File: src/rtl/context_quant.sv
// Context quantizer for a near-lossless image coder: quantizes three local
// gradients into a merged context index, forms the MED prediction and tags
// every pixel with its frame position. Fixed 2-stage pipeline, no stalls.
module context_quant #(
   parameter int IMAGE_W = 256,
   parameter int IMAGE_H = 256,
   parameter int T1      = 3,
   parameter int T2      = 7,
   parameter int T3      = 21,
   parameter int NEAR    = 0
) (
   input  logic        clk,
   input  logic        rst_n,
   input  logic        in_en,
   input  logic [15:0] Rx,
   input  logic [15:0] Ra,
   input  logic [15:0] Rb,
   input  logic [15:0] Rc,
   input  logic [16:0] D1,
   input  logic [16:0] D2,
   input  logic [16:0] D3,
   output logic        out_valid,
   output logic [8:0]  ctx_q,
   output logic        ctx_sign,
   output logic        run_flag,
   output logic [15:0] Px,
   output logic [15:0] Rx_o,
   output logic [15:0] Ra_o,
   output logic        sol,
   output logic        eol,
   output logic        eof
);

   localparam int CW = (IMAGE_W > 1) ? $clog2(IMAGE_W) : 1;
   localparam int RW = (IMAGE_H > 1) ? $clog2(IMAGE_H) : 1;
   localparam logic [CW-1:0] COL_LAST = CW'(IMAGE_W - 1);
   localparam logic [RW-1:0] ROW_LAST = RW'(IMAGE_H - 1);

   // Thresholds widened to 18 bits so the negated forms never overflow.
   localparam logic signed [17:0] T1_S   = 18'(T1);
   localparam logic signed [17:0] T2_S   = 18'(T2);
   localparam logic signed [17:0] T3_S   = 18'(T3);
   localparam logic signed [17:0] NEAR_S = 18'(NEAR);

   // Map a signed gradient onto the nine quantization regions -4..4.
   function automatic logic signed [3:0] quant(input logic [16:0] d);
      logic signed [17:0] dd;
      dd = {d[16], d};
      if (dd <= -T3_S)        quant = -4'sd4;
      else if (dd <= -T2_S)   quant = -4'sd3;
      else if (dd <= -T1_S)   quant = -4'sd2;
      else if (dd < -NEAR_S)  quant = -4'sd1;
      else if (dd <= NEAR_S)  quant =  4'sd0;
      else if (dd < T1_S)     quant =  4'sd1;
      else if (dd < T2_S)     quant =  4'sd2;
      else if (dd < T3_S)     quant =  4'sd3;
      else                    quant =  4'sd4;
   endfunction

   // Position counters
   logic [CW-1:0] col_q, col_d;
   logic [RW-1:0] row_q, row_d;

   // Stage 1 registers
   logic               v1_q, v1_d;
   logic signed [3:0]  q1_q, q1_d, q2_q, q2_d, q3_q, q3_d;
   logic [15:0]        mn_q, mn_d, mx_q, mx_d;
   logic [15:0]        ra_q, ra_d, rb_q, rb_d, rc_q, rc_d, rx_q, rx_d;
   logic               sol1_q, sol1_d, eol1_q, eol1_d, eof1_q, eof1_d;

   // Stage 2 (output) registers
   logic               ov_q, ov_d;
   logic [8:0]         ctx_qq, ctx_d;
   logic               sign_q, sign_d, run_q, run_d;
   logic [15:0]        px_q, px_d, rxo_q, rxo_d, rao_q, rao_d;
   logic               sol_q, sol_d, eol_q, eol_d, eof_q, eof_d;

   // Stage 2 combinational terms
   logic               neg_s;
   logic signed [3:0]  m1_s, m2_s, m3_s;
   logic signed [8:0]  ctx_s;
   logic [15:0]        px_s;

   // Stage 1: quantize, order Ra/Rb, tag frame position and advance counters.
   always_comb begin
      col_d  = col_q;
      row_d  = row_q;
      v1_d   = in_en;
      q1_d   = q1_q;
      q2_d   = q2_q;
      q3_d   = q3_q;
      mn_d   = mn_q;
      mx_d   = mx_q;
      ra_d   = ra_q;
      rb_d   = rb_q;
      rc_d   = rc_q;
      rx_d   = rx_q;
      sol1_d = 1'b0;
      eol1_d = 1'b0;
      eof1_d = 1'b0;
      if (in_en) begin
         q1_d   = quant(D1);
         q2_d   = quant(D2);
         q3_d   = quant(D3);
         ra_d   = Ra;
         rb_d   = Rb;
         rc_d   = Rc;
         rx_d   = Rx;
         sol1_d = (col_q == {CW{1'b0}});
         eol1_d = (col_q == COL_LAST);
         eof1_d = (col_q == COL_LAST) && (row_q == ROW_LAST);
         if (Ra < Rb) begin
            mn_d = Ra;
            mx_d = Rb;
         end else begin
            mn_d = Rb;
            mx_d = Ra;
         end
         if (col_q == COL_LAST) begin
            col_d = {CW{1'b0}};
            if (row_q == ROW_LAST) begin
               row_d = {RW{1'b0}};
            end else begin
               row_d = row_q + RW'(1);
            end
         end else begin
            col_d = col_q + CW'(1);
         end
      end else begin
         col_d = col_q;
      end
   end

   // Stage 2: sign-merge the context, build the index and the MED predictor.
   always_comb begin
      neg_s = (q1_q < 4'sd0) ||
              ((q1_q == 4'sd0) && ((q2_q < 4'sd0) ||
                                   ((q2_q == 4'sd0) && (q3_q < 4'sd0))));
      if (neg_s) begin
         m1_s = -q1_q;
         m2_s = -q2_q;
         m3_s = -q3_q;
      end else begin
         m1_s = q1_q;
         m2_s = q2_q;
         m3_s = q3_q;
      end
      // Modulo-512 arithmetic is exact because the true index lies in 0..364.
      ctx_s = {{5{m1_s[3]}}, m1_s} * 9'sd81 +
              {{5{m2_s[3]}}, m2_s} * 9'sd9 +
              {{5{m3_s[3]}}, m3_s};
      if (rc_q >= mx_q) begin
         px_s = mn_q;
      end else if (rc_q <= mn_q) begin
         px_s = mx_q;
      end else begin
         px_s = 16'({2'b00, ra_q} + {2'b00, rb_q} - {2'b00, rc_q});
      end

      ov_d  = v1_q;
      ctx_d = 9'd0;
      sign_d = 1'b0;
      run_d = 1'b0;
      sol_d = 1'b0;
      eol_d = 1'b0;
      eof_d = 1'b0;
      px_d  = px_q;
      rxo_d = rxo_q;
      rao_d = rao_q;
      if (v1_q) begin
         ctx_d  = ctx_s;
         sign_d = neg_s;
         run_d  = (q1_q == 4'sd0) && (q2_q == 4'sd0) && (q3_q == 4'sd0);
         sol_d  = sol1_q;
         eol_d  = eol1_q;
         eof_d  = eof1_q;
         px_d   = px_s;
         rxo_d  = rx_q;
         rao_d  = ra_q;
      end else begin
         ctx_d = 9'd0;
      end
   end

   // All state: asynchronous clear discards in-flight data and restarts at (0,0).
   always_ff @(posedge clk or negedge rst_n) begin
      if (!rst_n) begin
         col_q  <= {CW{1'b0}};
         row_q  <= {RW{1'b0}};
         v1_q   <= 1'b0;
         q1_q   <= 4'sd0;
         q2_q   <= 4'sd0;
         q3_q   <= 4'sd0;
         mn_q   <= 16'd0;
         mx_q   <= 16'd0;
         ra_q   <= 16'd0;
         rb_q   <= 16'd0;
         rc_q   <= 16'd0;
         rx_q   <= 16'd0;
         sol1_q <= 1'b0;
         eol1_q <= 1'b0;
         eof1_q <= 1'b0;
         ov_q   <= 1'b0;
         ctx_qq <= 9'd0;
         sign_q <= 1'b0;
         run_q  <= 1'b0;
         px_q   <= 16'd0;
         rxo_q  <= 16'd0;
         rao_q  <= 16'd0;
         sol_q  <= 1'b0;
         eol_q  <= 1'b0;
         eof_q  <= 1'b0;
      end else begin
         col_q  <= col_d;
         row_q  <= row_d;
         v1_q   <= v1_d;
         q1_q   <= q1_d;
         q2_q   <= q2_d;
         q3_q   <= q3_d;
         mn_q   <= mn_d;
         mx_q   <= mx_d;
         ra_q   <= ra_d;
         rb_q   <= rb_d;
         rc_q   <= rc_d;
         rx_q   <= rx_d;
         sol1_q <= sol1_d;
         eol1_q <= eol1_d;
         eof1_q <= eof1_d;
         ov_q   <= ov_d;
         ctx_qq <= ctx_d;
         sign_q <= sign_d;
         run_q  <= run_d;
         px_q   <= px_d;
         rxo_q  <= rxo_d;
         rao_q  <= rao_d;
         sol_q  <= sol_d;
         eol_q  <= eol_d;
         eof_q  <= eof_d;
      end
   end

   assign out_valid = ov_q;
   assign ctx_q     = ctx_qq;
   assign ctx_sign  = sign_q;
   assign run_flag  = run_q;
   assign Px        = px_q;
   assign Rx_o      = rxo_q;
   assign Ra_o      = rao_q;
   assign sol       = sol_q;
   assign eol       = eol_q;
   assign eof       = eof_q;

endmodule

File: config.mk
export PLATFORM = ihp-sg13g2
export DESIGN_NAME = context_quant
export DESIGN_NICKNAME = d
export VERILOG_FILES = /design/src/rtl/context_quant.sv
export SDC_FILE = /design/constraint.sdc
export NUM_CORES = 1
export LEC_CHECK = 0
export BUFFER_PORTS_ARGS = -buffer_cell sg13g2_buf_2
export CAP_MARGIN = 30
export CORE_MARGIN = 17
export CORE_UTILIZATION = 37
export CTS_CLUSTER_DIAMETER = 30
export DETAILED_ROUTE_END_ITERATION = 12
export SYNTH_ARGS = -nofsm -noshare
export SYNTH_HDL_FRONTEND = slang
export SYNTH_SLANG_ARGS = --single-unit
export TNS_END_PERCENT = 5
File: constraint.sdc
create_clock -name clk -period 6.8 [get_ports clk]
set_input_delay 1.36 -clock clk [delete_from_list [all_inputs] [get_ports clk]]
set_output_delay 1.36 -clock clk [all_outputs]
set_load 0.1 [all_outputs]
==> results.toml <==
[outcome]
run_status = "finished with violations"
violations = "max-fanout violations"

[drt]
drt_iter0_markers = 643
antenna_violating_nets_post_route = 0
num_vias = 11224
wire_per_inst_um = 28.8
wl_metal2_um = 25200
viasPerCell = 6.50
drt_wl_total_um = 49900
drcViolationCount = 0
dr_wl_metal4_um = 1250
routed-wl-metal3_um = 23400
drt_pre_antenna_iters = 5

[worst_setup_path]
path_max_fanout = 8
crit_path_end_kind = "flop"
timing.critical_path.from_type = "primary input"
cp.required_ns = 7.05
critical_path_class = "primary input to flop"
critPathArrivalTime_ns = 3.70

[yosys]
synth_top_area_share_pct = 38.9
synth.distinct_cells = 36
synth_fp_nets = 1693
ys.flop_type = "sg13g2_dfrbpq_1"
post_synth_instance_area_um2 = 24000
avgSynthCellArea_um2 = 15.3
synth_seq_cells = 191
synthesis.instances = 1575
yosys.area.top_type = "sg13g2_dfrbpq_1"
synthTopCellsByArea = "sg13g2_dfrbpq_1 (39%), sg13g2_mux2_1 (13%), sg13g2_xnor2_1 (5.9%)"
synth_seq_area_share_pct = 38.9
yosys_warnings = 1

[power]
p_leak_nw = 2470
net-switching-power_mw = 1.15
seq_power_share_pct = 45.9
power.share.clock_pct = 26.8
share_comb_of_total_power_pct = 27.3
switching_share_pct = 29.0
power_per_unit_of_standard_cell_area_nw_per_um2 = 150
vdd.ir_drop.worst_mv = 1.78
p_int_mw = 2.81

[sta]
rsz0062_at_grt = "false"
worst_slew_pin_slew_ns = 0.543
timing.final.crit_share_pct = 50.8
hold_viol = 0
max_freq_mhz = 290
drv_fanout = 1
postLayoutSetupSlackWorst_ns = 3.35
totalNegativeSetupSlack_ns = 0
maxSlewHeadroom_pct = 78.3
final.min_clock_period_ns = 3.45
setup_viol = 0
drv_slew = 0
skew_ns = 0.0100

[cells_and_area]
fin_area_um2 = 26400
finish.utilization_pct = 41.6
synth_to_layout_area_growth_pct = 9.79
number_of_diodes = 0
drive_above_1_share_pct = 14.1
final_nets = 1847

[global_route]
grt_usage_pct = 7.72
global_route_wire_length_before_repair_um = 77200
first_global_vias = 11475
pin_count_of_the_biggest_net_entering_global_routing = 17
grt_overflow_total = 0
antenna_found_initial = 0

[cts]
post_cts_resized = 0
clock_tree_from_tritoncts = "done"
cts.reportedPaths.clkPinSlew_ns = 0.03
clk_latency_ns = 0.38
tritoncts.num_buffers = 49
hold_buffers = 0
tritoncts_num_sinks = 191
cts-root-to-sink-buffers = 3
cts_post_setup_buffers_inserted = 0
htreeDepth = 5
ctsRootBufferMaster = "sg13g2_buf_8"

[floorplan]
fp.dieArea_um2 = 83500
num_io_pins = 181
chipHeight_um = 289
die_wd_um = 289
std_cell_rows = 66
initial_core_util_pct = 37.9
tap_cells = 0
core_um2 = 63500

[worst_hold_path]
min_path_type = "flop to flop"

[placement]
port-buffer-count = 180
dp_hpwl_um = 39600
cell_area_after_placement_um2 = 24900
place_worst_setup_slack_ns = 2.90
place_congestion = 0.538

[run]
maxCapViolations = 0
worst max-delay path, cell delays in order:
cell	delay (ns)
sg13g2_buf_2	0.07
sg13g2_nand2b_1	0.10
sg13g2_a21oi_1	0.09
sg13g2_o21ai_1	0.09
sg13g2_a22oi_1	0.10
sg13g2_o21ai_1	0.11
sg13g2_a21o_1	0.13
sg13g2_nand4_1	0.05
sg13g2_and3_1	0.16
sg13g2_o21ai_1	0.08
sg13g2_a21o_1	0.13
sg13g2_a21oi_1	0.31
sg13g2_buf_1	0.29
sg13g2_buf_1	0.28
sg13g2_mux2_1	0.22
sg13g2_mux2_1	0.12
worst paths after layout:
kind	start	endpoint	slack, ns	cells after the start
worst max-delay path	Ra[0]	mx_q[0]$_DFFE_PN0P_	3.35	16
worst min-delay path	sol1_q$_DFF_PN0_	sol$_DFF_PN0_	0.27	1
worst max register to register	q1_q[2]$_DFFE_PN0P_	ctx_q[8]$_DFF_PN0_	3.81	13
worst min register to register	sol1_q$_DFF_PN0_	sol$_DFF_PN0_	0.27	1
max in group asynchronous	rst_n	sol1_q$_DFF_PN0_	4.20	7
min in group asynchronous	rst_n	Px[9]$_DFFE_PN0P_	1.23	1
stage by stage:
step	power (mW)	instances	hold slack, ns
2_1_floorplan	2.68	1575	0.191
3_3_place_gp	2.89	1678	0.262
3_5_place_dp	2.91	1678	0.261
4_1_cts	3.98	1728	0.271
5_1_grt	4.12	1728	0.274
6_report	3.96	1728	0.269
routing by layer:
metal   track usage [%]  vias up  part of all wire (%)
Metal5                0        -                 0.036
Metal4           0.0768        4                   2.5
Metal3             13.0      240                    47
Metal2             18.3     5162                    51
Metal1                -     5818                     -
power by group through the flow:
stage	combinational [mW]	sequential [mW]	clock, mW
5_1_grt	1.17	1.83	1.13
6_report	1.08	1.82	1.06
2_1_floorplan	0.595	2.08	0
3_5_place_dp	1.08	1.83	0
4_1_cts	1.09	1.82	1.08
3_3_place_gp	1.07	1.83	0
state kept, by name, indices dropped and copies added, names as in the netlist, 4 cells and up:
register  flops
mx_q         16
rc_q         16
q3_q          4
row_q         8
ctx_q         9
rx_q         16
Rx_o         16
q2_q          4
q1_q          4
rb_q         16
ra_q         16
Px           16
Ra_o         16
col_q         8
mn_q         16
final cells by class:
| class | instances | area [um2] |
|---|---|---|
| Sequential cell | 191 | 9360 |
| Clock inverter | 1 | 5.44 |
| Timing Repair Buffer | 284 | 2390 |
| Clock buffer | 49 | 1500 |
| Inverter | 69 | 376 |
| Fill cell | 3918 | 37100 |
| Multi-Input combinational cell | 1134 | 12800 |
cell families (layout without fill, tap and decap cells):
kind of cell,after synthesis,in the layout,share of synthesized area [%]
buf+inv,250,403,7.99
xor+xnor,130,130,7.85
compound gates,323,323,13.6
mux,174,174,13.1
simple gates,507,507,18.5
flops,191,191,38.9
synthesized netlist by cell type (all sizes together), types with 18 or more instances:
| master | n |
|---|---|
| dfrbpq | 191 |
| buf | 181 |
| mux2 | 174 |
| o21ai | 132 |
| nand2 | 122 |
| nor2 | 108 |
| a21oi | 98 |
| xnor2 | 97 |
| inv | 69 |
| nand2b | 48 |
| nand3 | 46 |
| nor3 | 36 |
| a221oi | 33 |
| xor2 | 33 |
| a22oi | 32 |
| nor2b | 30 |
| a21o | 28 |
| and2 | 25 |
| nor4 | 25 |
| nand4 | 21 |
| or2 | 18 |
cells in the final DEF (no fill, tap or decap):
master / synthesis / routed
sg13g2_a21o_1: 27 / 27
sg13g2_a21o_2: 1 / 1
sg13g2_a21oi_1: 97 / 97
sg13g2_a21oi_2: 1 / 1
sg13g2_a221oi_1: 33 / 33
sg13g2_a22oi_1: 32 / 32
sg13g2_and2_1: 25 / 25
sg13g2_and3_1: 10 / 10
sg13g2_and4_1: 3 / 3
sg13g2_buf_1: 147 / 104
sg13g2_buf_16: 1 / 16
sg13g2_buf_2: 17 / 180
sg13g2_buf_8: 5 / 33
sg13g2_dfrbpq_1: 191 / 191
sg13g2_inv_1: 69 / 70
sg13g2_mux2_1: 174 / 174
sg13g2_nand2_1: 120 / 120
sg13g2_nand2_2: 2 / 2
sg13g2_nand2b_1: 48 / 48
sg13g2_nand3_1: 46 / 46
sg13g2_nand3b_1: 2 / 2
sg13g2_nand4_1: 21 / 21
sg13g2_nor2_1: 102 / 102
sg13g2_nor2_2: 6 / 6
sg13g2_nor2b_1: 30 / 30
sg13g2_nor3_1: 34 / 34
sg13g2_nor3_2: 2 / 2
sg13g2_nor4_1: 23 / 23
sg13g2_nor4_2: 2 / 2
sg13g2_o21ai_1: 132 / 132
sg13g2_or2_1: 18 / 18
sg13g2_or3_1: 10 / 10
sg13g2_or4_1: 3 / 3
sg13g2_xnor2_1: 97 / 97
sg13g2_xor2_1: 33 / 33
No activity file was read; power rests on OpenSTA's default activity.
